`src/rtl/expansion_shiftreg_pkg.sv`:
```
// Shared definitions for the expansion shift-register chain driver.
//   shreg_state_e : frame sequencer states
//   LATCH_TICKS   : ticks spent in the latch phase (load low + load high)
//   cnt_width()   : counter width able to hold 0..n-1 (never less than one bit)
package expansion_shiftreg_pkg;

  typedef enum logic [2:0] {
    StIdle,
    StShLo,
    StShHi,
    StLatchLo,
    StLatchHi
  } shreg_state_e;

  localparam int unsigned LATCH_TICKS = 2;

  function automatic int unsigned cnt_width(input int unsigned n);
    return (n <= 1) ? 1 : $clog2(n);
  endfunction

endpackage

```
`src/rtl/expansion_shiftreg_chain_tick_gen.sv`:
```
// Half-bit-period tick generator for the shift-register chain.
//   clk   : system clock
//   rst_n : synchronous active-low reset
//   run   : count while high; low holds the counter at zero
//   tick  : one-clk pulse on the terminal count DIVIDER-1
module shiftreg_tick_gen
  import expansion_shiftreg_pkg::*;
#(
  parameter int unsigned DIVIDER = 135
) (
  input  logic clk,
  input  logic rst_n,
  input  logic run,
  output logic tick
);

  localparam int unsigned CntW = cnt_width(DIVIDER);

  logic [CntW-1:0] cnt_q, cnt_d;
  logic            at_end;

  assign at_end = (cnt_q == CntW'(DIVIDER - 1));
  assign tick   = run & at_end;

  always_comb begin
    cnt_d = cnt_q;
    if (!run || at_end) begin
      cnt_d = '0;
    end else begin
      cnt_d = cnt_q + 1'b1;
    end
  end

  always_ff @(posedge clk) begin
    if (!rst_n) begin
      cnt_q <= '0;
    end else begin
      cnt_q <= cnt_d;
    end
  end

endmodule

```
`src/rtl/expansion_shiftreg_chain.sv`:
```
// Daisy-chain driver for 74HC595 outputs and 74HC165 inputs sharing one CLOCK/LOAD pair.
//   clk, rst_n  : system clock, synchronous active-low reset
//   enable      : run frames back to back while high; a running frame always completes
//   data_out    : word shifted to the 595 chain, snapshotted at frame start
//   data_in     : word captured from the 165 chain, updated atomically at frame end
//   frame_done  : one-clk pulse when data_in has been refreshed
//   in_changed  : one-clk pulse alongside frame_done when data_in took a new value
//   SHIFT_OUT   : serial data to the 595 chain
//   SHIFT_IN    : serial data from the 165 chain
//   SHIFT_CLK   : shift clock shared by both chains
//   SHIFT_LOAD  : low = 165 parallel load; rising edge latches the 595 outputs
module expansion_shiftreg_chain
  import expansion_shiftreg_pkg::*;
#(
  parameter int unsigned WIDTH     = 8,
  parameter int unsigned DIVIDER   = 135,
  parameter int unsigned MSB_FIRST = 1,
  parameter int unsigned DEBOUNCE  = 0
) (
  input  logic             clk,
  input  logic             rst_n,
  input  logic             enable,
  input  logic [WIDTH-1:0] data_out,
  output logic [WIDTH-1:0] data_in,
  output logic             frame_done,
  output logic             in_changed,
  output logic             SHIFT_OUT,
  input  logic             SHIFT_IN,
  output logic             SHIFT_CLK,
  output logic             SHIFT_LOAD
);

  // The slot counter indexes shift bits 0..WIDTH-1, then keeps counting through the latch phase.
  localparam int unsigned IdxW = cnt_width(WIDTH);
  localparam int unsigned CntW = cnt_width(WIDTH + LATCH_TICKS);

  shreg_state_e     state_q, state_d;
  logic [CntW-1:0]  bit_q, bit_d;
  logic [WIDTH-1:0] shadow_q, shadow_d;
  logic [WIDTH-1:0] raw_q, raw_d;
  logic [WIDTH-1:0] prev_raw_q, prev_raw_d;
  logic [WIDTH-1:0] data_in_q, data_in_d;
  logic             done_q, done_d;
  logic             chg_q, chg_d;
  logic             sout_q, sout_d;
  logic             sclk_q, sclk_d;
  logic             sload_q, sload_d;
  logic             priming_q, priming_d;
  logic             first_bit;
  logic             tick;
  logic             run;

  // Maps the serial position to the word bit it carries.
  function automatic logic [IdxW-1:0] bit_index(input logic [IdxW-1:0] n);
    return (MSB_FIRST != 0) ? IdxW'(WIDTH - 1) - n : n;
  endfunction

  assign run       = (state_q != StIdle);
  assign first_bit = (MSB_FIRST != 0) ? data_out[WIDTH-1] : data_out[0];

  shiftreg_tick_gen #(
    .DIVIDER(DIVIDER)
  ) u_tick_gen (
    .clk  (clk),
    .rst_n(rst_n),
    .run  (run),
    .tick (tick)
  );

  always_comb begin
    state_d    = state_q;
    bit_d      = bit_q;
    shadow_d   = shadow_q;
    raw_d      = raw_q;
    prev_raw_d = prev_raw_q;
    data_in_d  = data_in_q;
    done_d     = 1'b0;
    chg_d      = 1'b0;
    sout_d     = sout_q;
    priming_d  = priming_q;

    unique case (state_q)
      StIdle: begin
        if (enable) begin
          shadow_d = data_out;
          bit_d    = '0;
          sout_d   = first_bit;
          state_d  = StShLo;
        end
      end
      StShLo: begin
        // Sampled on the same clk that raises SHIFT_CLK, i.e. before the 165 shifts.
        if (tick) begin
          raw_d[bit_index(bit_q[IdxW-1:0])] = SHIFT_IN;
          state_d = StShHi;
        end
      end
      StShHi: begin
        if (tick) begin
          bit_d = bit_q + 1'b1;
          if (bit_q == CntW'(WIDTH - 1)) begin
            state_d = StLatchLo;
          end else begin
            sout_d  = shadow_q[bit_index(bit_d[IdxW-1:0])];
            state_d = StShLo;
          end
        end
      end
      StLatchLo: begin
        // Load stays low for all latch ticks but the last one.
        if (tick) begin
          bit_d = bit_q + 1'b1;
          if (bit_q == CntW'(WIDTH + LATCH_TICKS - 2)) begin
            state_d = StLatchHi;
          end
        end
      end
      StLatchHi: begin
        if (tick) begin
          if (priming_q) begin
            // Bits shifted in the first frame predate any load pulse.
            priming_d = 1'b0;
          end else begin
            if ((DEBOUNCE == 0) || (raw_q == prev_raw_q)) begin
              data_in_d = raw_q;
            end
            if (DEBOUNCE != 0) begin
              prev_raw_d = raw_q;
            end
            done_d = 1'b1;
            chg_d  = (data_in_d != data_in_q);
          end
          if (enable) begin
            shadow_d = data_out;
            bit_d    = '0;
            sout_d   = first_bit;
            state_d  = StShLo;
          end else begin
            state_d = StIdle;
          end
        end
      end
      default: state_d = StIdle;
    endcase

    // Pin levels are registered so they follow the state with no decode glitches.
    sclk_d  = (state_d == StShHi);
    sload_d = (state_d != StLatchLo);
  end

  always_ff @(posedge clk) begin
    if (!rst_n) begin
      state_q    <= StIdle;
      bit_q      <= '0;
      shadow_q   <= '0;
      raw_q      <= '0;
      prev_raw_q <= '0;
      data_in_q  <= '0;
      done_q     <= 1'b0;
      chg_q      <= 1'b0;
      sout_q     <= 1'b0;
      sclk_q     <= 1'b0;
      sload_q    <= 1'b1;
      priming_q  <= 1'b1;
    end else begin
      state_q    <= state_d;
      bit_q      <= bit_d;
      shadow_q   <= shadow_d;
      raw_q      <= raw_d;
      prev_raw_q <= prev_raw_d;
      data_in_q  <= data_in_d;
      done_q     <= done_d;
      chg_q      <= chg_d;
      sout_q     <= sout_d;
      sclk_q     <= sclk_d;
      sload_q    <= sload_d;
      priming_q  <= priming_d;
    end
  end

  assign data_in    = data_in_q;
  assign frame_done = done_q;
  assign in_changed = chg_q;
  assign SHIFT_OUT  = sout_q;
  assign SHIFT_CLK  = sclk_q;
  assign SHIFT_LOAD = sload_q;

endmodule

```
`config.mk`:
```
export PLATFORM = asap7
export DESIGN_NAME = expansion_shiftreg_chain
export DESIGN_NICKNAME = d
export VERILOG_FILES = /design/src/rtl/expansion_shiftreg_pkg.sv /design/src/rtl/expansion_shiftreg_chain_tick_gen.sv /design/src/rtl/expansion_shiftreg_chain.sv
export SDC_FILE = /design/constraint.sdc
export NUM_CORES = 1
export LEC_CHECK = 0
export BUFFER_PORTS_ARGS = -buffer_cell BUFx2_ASAP7_75t_R
export CORE_MARGIN = 2
export CORE_UTILIZATION = 63
export CORNER = BC
export CTS_BUF_LIST = BUFx16f_ASAP7_75t_R
export CTS_CLUSTER_DIAMETER = 5
export DETAILED_ROUTE_END_ITERATION = 7
export PLACE_DENSITY_LB_ADDON = 0.25
export REMOVE_ABC_BUFFERS = 1
export SYNTH_ARGS = -nofsm -noshare
export SYNTH_HDL_FRONTEND = slang
export SYNTH_HIERARCHICAL = 1
export SYNTH_MINIMUM_KEEP_SIZE = 0
export SYNTH_SLANG_ARGS = --single-unit
```
`constraint.sdc`:
```
# times in ps, capacitances in fF
create_clock -name clk -period 535 [get_ports clk]
set_clock_uncertainty 20 [all_clocks]
set_input_delay 133.75 -clock clk [delete_from_list [all_inputs] [get_ports clk]]
set_output_delay 133.75 -clock clk [all_outputs]
set_load 2 [all_outputs]
```
==> flow_summary.yaml, run 1 <==
status:
  status: "completed"
layout:
  mostFrequentLayoutCells: "DFFHQNx1, INVx1, OA211x2"
  drive_gt1_frac: 0.362
  final_area_um2: 36.3
  nNetsFinal: 282
  antennaDiodeCount: 0
  final_common_cell: "DFFHQNx1"
  syn_to_final_growth_pct: 11.4
sta:
  setup_violations: 0
  rsz0062_at_grt: "no"
  max_freq_mhz: 3140
  fin_crit_sh: 0.596
  fin_crit_ps: 319
  worst_pin_slew_ps: 86.0
  tns_ps: 0
  relSlewSlack: 0.731
  finalMaxSlewViolations: 0
  finalHoldViolCount: 0
clock_tree:
  root_buffer: "BUFx16f"
  path_clk_slew_ps: 9
  postCtsHoldBufs: 0
  cts_buffer_depth: 2
  cts_made_buffers: 5
  cts_sinks: 45
  cts_tree: "built"
  cts_resized: 0
  cts_setup_buffers: 0
  clk_latency_ps: 32
  htree_levels: 2
drt:
  vias: 2160
  m3_wirelength_um: 251
  wl_per_cell_um: 1.66
  m2_length_um: 218
  dr.pass1.iters: 4
  drt-initial-drc-count: 77
  drt_wl_total_um: 535
  route.detailed.drc: 0
  ant_nets: 0
  wl_m4_um: 49
  viasPerCell: 6.69
synth:
  syn_area_per_cell_um2: 0.129
  synth_cell_types: 31
  synth-seq-cells: 45
  synthesis.area_um2: 32.6
  yosysWarnings: 33
  synthCells: 253
  synth-seq-area-share: 0.403
setup_path:
  rrSetupSlack_ps: 216
  required_ps: 537
  reg2reg_depth: 8
  end_kind: "register"
  criticalPathCategory: "register to register"
  arrival_ps: 321
  reg2reg_to: "raw_q[5]$_SDFFE_PN0P_"
  cp_max_fo: 12
  regToRegStartpoint: "u_tick_gen/cnt_q[1]$_SDFF_PP0_"
  worstSetupStartpointType: "register"
job:
  drv_cap: 0
place:
  gp_congestion: 0.571
  place_hpwl_um: 388
  numPortBuffers: 24
  place_area_um2: 34.6
die:
  initial_utilization: 0.652
  dieArea_um2: 125
  die_w_um: 11.2
  core_area_um2: 50.0
  top_level_ports: 25
  dieHeight_um: 11.2
  row_count: 26
pwr:
  p_sw_frac: 0.211
  p_switching_uw: 60.5
  p_int_uw: 226
  ir_worst_vdd_v: 0.00227
  power.combinational.fraction: 0.060
  p_clk_frac: 0.476
  p_leak_uw: 0.0240
  power_frac_seq: 0.464
  power_density_nw_per_um2: 7900
min_path:
  hold_end: "u_tick_gen/cnt_q[7]$_SDFF_PP0_"
  min_from: "u_tick_gen/cnt_q[7]$_SDFF_PP0_"
  whs_path_depth: 2
  worstHoldPathType: "register to register"
global_routing:
  grt_overflow: 0
  gr-usage-all-layers: 0.0529
  grt_max_degree: 37
  grt_pass1_wl_um: 885
  grt_pass1_vias: 2007
[layout make-up]
| cell class | count | area (µm²) |
|---|---|---|
| multi-input combinational | 157 | 16.5 |
| fill | 267 | 13.7 |
| sequential | 45 | 13.1 |
| timing repair buffer | 24 | 1.75 |
| inverter | 37 | 1.69 |
| clock buffer | 5 | 1.60 |
| tap | 52 | 1.52 |
| clock inverter | 3 | 0.160 |
[critical path, stage by stage, from the launching register on]
cell	delay, ps
DFFHQNx1	50
OR2x2	22
OR5x1	52
NOR2x1	41
NAND2x1	13
OR3x1	44
OR4x1	36
NAND2x1	9
OA211x2	20
[kinds of logic after synthesis]
group	after synthesis	share of synthesized area
simple gates	83	0.238
compound gates	64	0.218
flops	45	0.403
xor+xnor	10	0.0492
buf+inv	51	0.0921
[synthesized netlist by cell type]
cell / number / share of area
XOR2x2: 10 / 0.049
DFFHQNx1: 45 / 0.40
AND5x1: 1 / 0.0036
OR3x1: 9 / 0.024
OA31x2: 2 / 0.013
AOI211x1: 1 / 0.0054
BUFx6f: 3 / 0.013
OR4x1: 7 / 0.022
OA21x2: 9 / 0.028
AND3x2: 1 / 0.0031
OR4x2: 1 / 0.0036
AND2x2: 9 / 0.024
INVx1: 36 / 0.048
AOI21x1: 2 / 0.0072
INVx6: 1 / 0.0036
NAND2x2: 1 / 0.0045
AND4x1: 5 / 0.016
OA211x2: 26 / 0.093
OR3x2: 1 / 0.0031
NAND2x1: 23 / 0.062
AND4x2: 2 / 0.0072
OR3x4: 1 / 0.0040
NOR2x1: 3 / 0.0081
AO32x1: 2 / 0.0072
BUFx3: 5 / 0.013
AND3x1: 13 / 0.035
OR2x2: 3 / 0.0081
BUFx2: 6 / 0.013
OAI21x1: 5 / 0.018
AO21x1: 17 / 0.046
OR5x1: 3 / 0.011
[per-stage QoR]
stage	utilization	worst slack [ps]	hold WS [ps]	std cells	power, µW
6_report	0.726	216	28.4	323	287
5_1_grt	0.726	204	29.4	323	292
4_1_cts	0.726	219	28.5	323	287
3_5_place_dp	0.691	215	28.0	315	153
3_3_place_gp	0.691	219	27.1	315	153
2_1_floorplan	-	233	25.6	239	148
[power by group through the flow]
| stage | clock network, µW | registers [µW] | logic [µW] |
|---|---|---|---|
| 6_report | 136 | 133 | 17.1 |
| 5_1_grt | 141 | 133 | 17.8 |
| 4_1_cts | 137 | 133 | 17.1 |
| 3_5_place_dp | 0 | 136 | 17.0 |
| 3_3_place_gp | 0 | 136 | 16.9 |
| 2_1_floorplan | 0 | 136 | 12.3 |
[worst max-delay path by stage]
stage / end / cells after the start / from / slack [ps]
after global placement: raw_q[6]$_SDFFE_PN0P_ / 8 / u_tick_gen/cnt_q[1]$_SDFF_PP0_ / 219
after global routing: raw_q[6]$_SDFFE_PN0P_ / 8 / u_tick_gen/cnt_q[1]$_SDFF_PP0_ / 204
after detailed placement: raw_q[6]$_SDFFE_PN0P_ / 8 / u_tick_gen/cnt_q[1]$_SDFF_PP0_ / 215
final: raw_q[5]$_SDFFE_PN0P_ / 8 / u_tick_gen/cnt_q[1]$_SDFF_PP0_ / 216
after CTS: raw_q[6]$_SDFFE_PN0P_ / 8 / u_tick_gen/cnt_q[1]$_SDFF_PP0_ / 219
after floorplan: raw_q[1]$_SDFFE_PN0P_ / 8 / u_tick_gen/cnt_q[1]$_SDFF_PP0_ / 233
[sequential cells by signal, indices dropped and copies added (netlist names), 3 cells and up]
name,count
shadow_q,8
u_tick_gen/cnt_q,8
data_in,8
raw_q,8
state_q,3
bit_q,4
[per-layer routing]
metal,up-vias,track usage,share of wire
M1,905,-,-
M2,1143,0.115,0.41
M3,98,0.101,0.47
M4,14,0.0223,0.092
M5,0,0.0196,0.028
M6,0,0,0
M7,-,0,0
(Power assumes the default switching activity.)
==> run 2, diff against run 1 <==
--- a/config.mk
+++ b/config.mk
@@ -7,7 +7,7 @@
 export LEC_CHECK = 0
 export BUFFER_PORTS_ARGS = -buffer_cell BUFx2_ASAP7_75t_R
 export CORE_MARGIN = 2
-export CORE_UTILIZATION = 63
+export CORE_UTILIZATION = 59
 export CORNER = BC
 export CTS_BUF_LIST = BUFx16f_ASAP7_75t_R
 export CTS_CLUSTER_DIAMETER = 5
==> constraint.sdc (replaced) <==
# times in ps, capacitances in fF
create_clock -name clk -period 325 [get_ports clk]
set_clock_uncertainty 20 [all_clocks]
set_input_delay 81.25 -clock clk [delete_from_list [all_inputs] [get_ports clk]]
set_output_delay 81.25 -clock clk [all_outputs]
set_load 2 [all_outputs]
==> flow_summary.yaml, run 2 (synthesis gave the netlist of run 1 again) <==
layout:
  nNetsFinal: 284
  mostFrequentLayoutCells: "DFFHQNx1, INVx1, OA211x2"
  n_fill_cell: 270
  antennaDiodeCount: 0
  final_common_cell: "DFFHQNx1"
  drive_gt1_frac: 0.370
  syn_to_final_growth_pct: 12.1
clock_tree:
  cts_made_buffers: 5
  cts_sinks: 45
  clk_latency_ps: 32
  root_buffer: "BUFx16f"
  htree_levels: 2
  path_clk_slew_ps: 10
  cts_setup_buffers: 0
  cts_buffer_depth: 2
  cts_resized: 0
  cts_tree: "built"
  postCtsHoldBufs: 0
sta:
  fin_crit_sh: 0.867
  rsz0062_at_grt: "no"
  worst_pin_slew_ps: 84.5
  tns_ps: 0
  holdWs_ps: 28.8
  finalMaxSlewViolations: 0
  fin_crit_ps: 282
  finalHoldViolCount: 0
  relSlewSlack: 0.736
  setup_violations: 0
  max_freq_mhz: 3550
drt:
  m2_length_um: 226
  route.detailed.drc: 0
  ant_nets: 0
  drt_wl_total_um: 534
  vias: 2191
  m3_wirelength_um: 250
  wl_m4_um: 45
  drt-initial-drc-count: 42
  viasPerCell: 6.74
  dr.pass1.iters: 4
  highest_layer: "M5"
  wl_per_cell_um: 1.64
place:
  numPortBuffers: 24
  gp_congestion: 0.559
  place_hpwl_um: 389
global_routing:
  grt_overflow: 0
  gr-usage-all-layers: 0.0501
  grt_max_degree: 37
  grt_pass1_vias: 2014
  grt_pass1_wl_um: 908
pwr:
  p_leak_uw: 0.0243
  ir_worst_vdd_v: 0.00352
  power_density_nw_per_um2: 13000
die:
  top_level_ports: 25
  die_w_um: 11.4
  row_count: 26
  initial_utilization: 0.632
  dieArea_um2: 131
  core_area_um2: 51.6
  dieHeight_um: 11.4
setup_path:
  critical-path-max-stage-delay_ps: 49
  criticalPathCategory: "register to register"
  critPathBufInv: 1
  path_cells: "OR2x2 -> OR5x1 -> NOR2x1 -> BUFx3 -> AND3x1 -> NAND2x1 -> OA211x2"
  critPathTopFamily: "simple AND/OR/NAND/NOR gates"
  worstSetupStartpointType: "register"
  arrival_ps: 289
  cp_max_fo: 11
  cp_slowest_cell: "DFFHQNx1"
  end_kind: "register"
  required_ps: 332
job:
  drv_cap: 0
status:
  status: "completed"
min_path:
  worstHoldPathType: "register to register"
## run 2: cell count changes in the layout (fill, tap and decap cells not counted), sizes merged
cell / previous run / this run
BUF: 29 / 31
## run 2: worst paths after layout
| path | from | endpoint | slack (ps) | cells after the start |
|---|---|---|---|---|
| setup / recovery | u_tick_gen/cnt_q[1]$_SDFF_PP0_ | data_in[0]$_SDFFE_PN0P_ | 43 | 7 |
| hold reg to reg | u_tick_gen/cnt_q[7]$_SDFF_PP0_ | u_tick_gen/cnt_q[7]$_SDFF_PP0_ | 29 | 2 |
| setup reg to reg | u_tick_gen/cnt_q[1]$_SDFF_PP0_ | data_in[0]$_SDFFE_PN0P_ | 43 | 7 |
| hold / removal | u_tick_gen/cnt_q[7]$_SDFF_PP0_ | u_tick_gen/cnt_q[7]$_SDFF_PP0_ | 29 | 2 |
## run 2: stage by stage
stage	worst slack, ps	cells	total power [µW]	utilization	instance area [µm²]
2_1_floorplan	22.6	239	244	-	31.3
3_3_place_gp	44.0	317	252	0.674	34.7
3_5_place_dp	41.7	317	253	0.674	34.7
4_1_cts	45.0	325	477	0.709	36.5
5_1_grt	36.3	325	483	0.709	36.5
6_report	43.1	325	476	0.709	36.5
## run 2: report_power, final
| group | total (µW) | internal (µW) | switching (µW) |
|---|---|---|---|
| combinational | 28.2 | 14.3 | 13.9 |
| clock | 229 | 144 | 84.8 |
| sequential | 219 | 215 | 3.80 |
## run 2: cell type report
class	count	area, µm²	share of cell area
Clock buffer	5	1.60	0.0439
Clock inverter	3	0.204	0.00559
Inverter	37	1.69	0.0463
Multi-Input combinational cell	157	16.5	0.451
Sequential cell	45	13.1	0.359
Tap cell	52	1.52	0.0415
Timing Repair Buffer	26	1.92	0.0527
## run 2: tightest hold or removal path, delay by kind of cell (launching register included)
family | cells | cell delay (ps)
AND/OR/NAND/NOR | 1 | 13
AO/OA/AOI/OAI | 1 | 7
flip-flops | 1 | 40
## run 2: metal layers
layer / track usage / vias up
M1: - / 909
M7: 0 / -
M2: 0.113 / 1169
M6: 0 / 0
M3: 0.0962 / 100
M4: 0.0212 / 13
M5: 0.0138 / 0
==> run 3, diff against run 2 <==
--- a/config.mk
+++ b/config.mk
@@ -7,7 +7,7 @@
 export LEC_CHECK = 0
 export BUFFER_PORTS_ARGS = -buffer_cell BUFx2_ASAP7_75t_R
 export CORE_MARGIN = 2
-export CORE_UTILIZATION = 59
+export CORE_UTILIZATION = 53
 export CORNER = BC
 export CTS_BUF_LIST = BUFx16f_ASAP7_75t_R
 export CTS_CLUSTER_DIAMETER = 5
==> constraint.sdc (replaced) <==
# times in ps, capacitances in fF
create_clock -name clk -period 230 [get_ports clk]
set_clock_uncertainty 20 [all_clocks]
set_input_delay 57.5 -clock clk [delete_from_list [all_inputs] [get_ports clk]]
set_output_delay 57.5 -clock clk [all_outputs]
set_load 2 [all_outputs]
==> flow_summary.yaml, run 3 (synthesis gave the netlist of run 1 again) <==
status:
  status: "complete, but fails checks"
  violations: "negative setup slack"
setup_path:
  regToRegStartpoint: "u_tick_gen/cnt_q[1]$_SDFF_PP0_"
  rrSetupSlack_ps: -6
  arrival_ps: 239
  reg2reg_to: "raw_q[2]$_SDFFE_PN0P_"
  cp_max_fo: 5
  reg2reg_depth: 8
  worstSetupStartpointType: "register"
  criticalPathCategory: "register to register"
  end_kind: "register"
  required_ps: 232
job:
  drv_cap: 0
layout:
  regArea_um2: 13.1
  multi_input_area_um2: 16.8
  n_fill_cell: 343
  syn_to_final_growth_pct: 19.4
  drive_gt1_frac: 0.420
  mostFrequentLayoutCells: "DFFHQNx1, INVx1, OA211x2"
  nNetsFinal: 306
  final_common_cell: "DFFHQNx1"
  final_area_um2: 38.9
  antennaDiodeCount: 0
pwr:
  p_sw_frac: 0.210
  ir_worst_vdd_v: 0.00479
  p_switching_uw: 141
  p_leak_uw: 0.0277
  power_frac_seq: 0.459
  power.combinational.fraction: 0.070
  power_density_nw_per_um2: 17300
  power_uw: 672
  p_clk_frac: 0.471
  p_int_uw: 530
die:
  core_area_um2: 58.8
  initial_utilization: 0.555
  row_count: 28
  dieArea_um2: 140
  dieHeight_um: 11.8
  top_level_ports: 25
  die_w_um: 11.8
place:
  numPortBuffers: 24
  gp_congestion: 0.536
  place_area_um2: 36.4
  place_hpwl_um: 408
clock_tree:
  root_buffer: "BUFx16f"
  path_clk_slew_ps: 9
  cts_buffer_depth: 2
  cts_made_buffers: 5
  clk_latency_ps: 32
  htree_levels: 2
  postCtsHoldBufs: 0
  cts_tree: "built"
  cts_sinks: 45
sta:
  finalMaxSlewViolations: 0
  fin_ws_ps: -6.47
  worst_pin_slew_ps: 74.1
  max_freq_mhz: 4230
  fin_crit_ps: 236
  setup_violations: 15
  finalHoldViolCount: 0
  fin_crit_sh: 1.03
  relSlewSlack: 0.768
  rsz0062_at_grt: "yes"
global_routing:
  gr-usage-all-layers: 0.0502
  grt_overflow: 0
  grt_max_degree: 23
  grt_pass1_wl_um: 923
  grt_pass1_vias: 2094
min_path:
  hold_end: "shadow_q[5]$_SDFFE_PN0P_"
  whs_path_depth: 2
  worstHoldPathType: "primary input to register"
  min_from: "data_out[5]"
drt:
  vias: 2210
  dr.pass1.iters: 4
  route.detailed.drc: 0
  viasPerCell: 6.30
  wl_per_cell_um: 1.58
  drt_wl_total_um: 555
  drt-initial-drc-count: 48
  ant_nets: 0
==> run 3: area by class of cell <==
cell class | count | share of cell area
Tap cell | 56 | 0.0419
Clock buffer | 5 | 0.0412
Timing Repair Buffer | 46 | 0.100
Sequential cell | 45 | 0.337
Multi-Input combinational cell | 159 | 0.431
Inverter | 37 | 0.0434
Clock inverter | 3 | 0.00449
==> run 3: power groups by stage <==
stage | clock network [µW] | registers, µW | logic [µW]
final | 317 | 308 | 46.8
after floorplan | 0 | 317 | 28.5
after global routing | 331 | 308 | 48.9
after CTS | 320 | 309 | 46.5
after global placement | 0 | 316 | 44.7
after detailed placement | 0 | 316 | 44.8
==> run 3: critical path, stage by stage (launching register included) <==
cell      delay (ps)
DFFHQNx1          36
OR2x2             18
OR5x1             32
NOR2x1            17
NAND2x1           11
OR3x2             30
OR4x1             30
NAND2x1           11
OA211x2           20
==> run 3: how the worst max path moves through the flow <==
stage | start | cells after the start | to | slack, ps
2_1_floorplan | u_tick_gen/cnt_q[1]$_SDFF_PP0_ | 8 | raw_q[1]$_SDFFE_PN0P_ | -72
3_3_place_gp | u_tick_gen/cnt_q[2]$_SDFF_PP0_ | 8 | raw_q[5]$_SDFFE_PN0P_ | -20
3_5_place_dp | u_tick_gen/cnt_q[2]$_SDFF_PP0_ | 8 | raw_q[5]$_SDFFE_PN0P_ | -24
4_1_cts | u_tick_gen/cnt_q[1]$_SDFF_PP0_ | 8 | raw_q[6]$_SDFFE_PN0P_ | -8
5_1_grt | u_tick_gen/cnt_q[1]$_SDFF_PP0_ | 8 | raw_q[5]$_SDFFE_PN0P_ | -15
6_report | u_tick_gen/cnt_q[1]$_SDFF_PP0_ | 8 | raw_q[2]$_SDFFE_PN0P_ | -6
==> run 3: timing repair <==
item | in CTS | in global routing
hold endpoints to repair | 0 | 0
pin swaps | 16 | 4
endpoints found under the setup margin | 33 | 32
gates cloned | 2 | 1
setup buffers | 3 | 0
gates resized for setup | 4 | 3
==> run 3: through the flow <==
| step | utilization | hold WS, ps | std cells | TNS (ps) | setup slack (ps) |
|---|---|---|---|---|---|
| 6_report | 0.662 | 25.4 | 351 | -39.9 | -6.47 |
| 3_3_place_gp | 0.619 | 27.5 | 337 | -431 | -20.3 |
| 3_5_place_dp | 0.619 | 27.7 | 337 | -515 | -24.1 |
| 5_1_grt | 0.662 | 23.8 | 351 | -201 | -14.6 |
| 2_1_floorplan | - | 25.6 | 239 | -1844 | -72.4 |
| 4_1_cts | 0.659 | 24.8 | 350 | -52.7 | -7.59 |
==> run 3: per-layer routing <==
layer,track usage,vias up,wire [µm],share of wire
M1,-,956,-,-
M2,0.103,1167,220,0.40
M3,0.0992,72,270,0.49
M4,0.0246,15,49,0.088
M5,0.0184,0,15,0.027
M6,0,0,0,0
M7,0,-,0,0
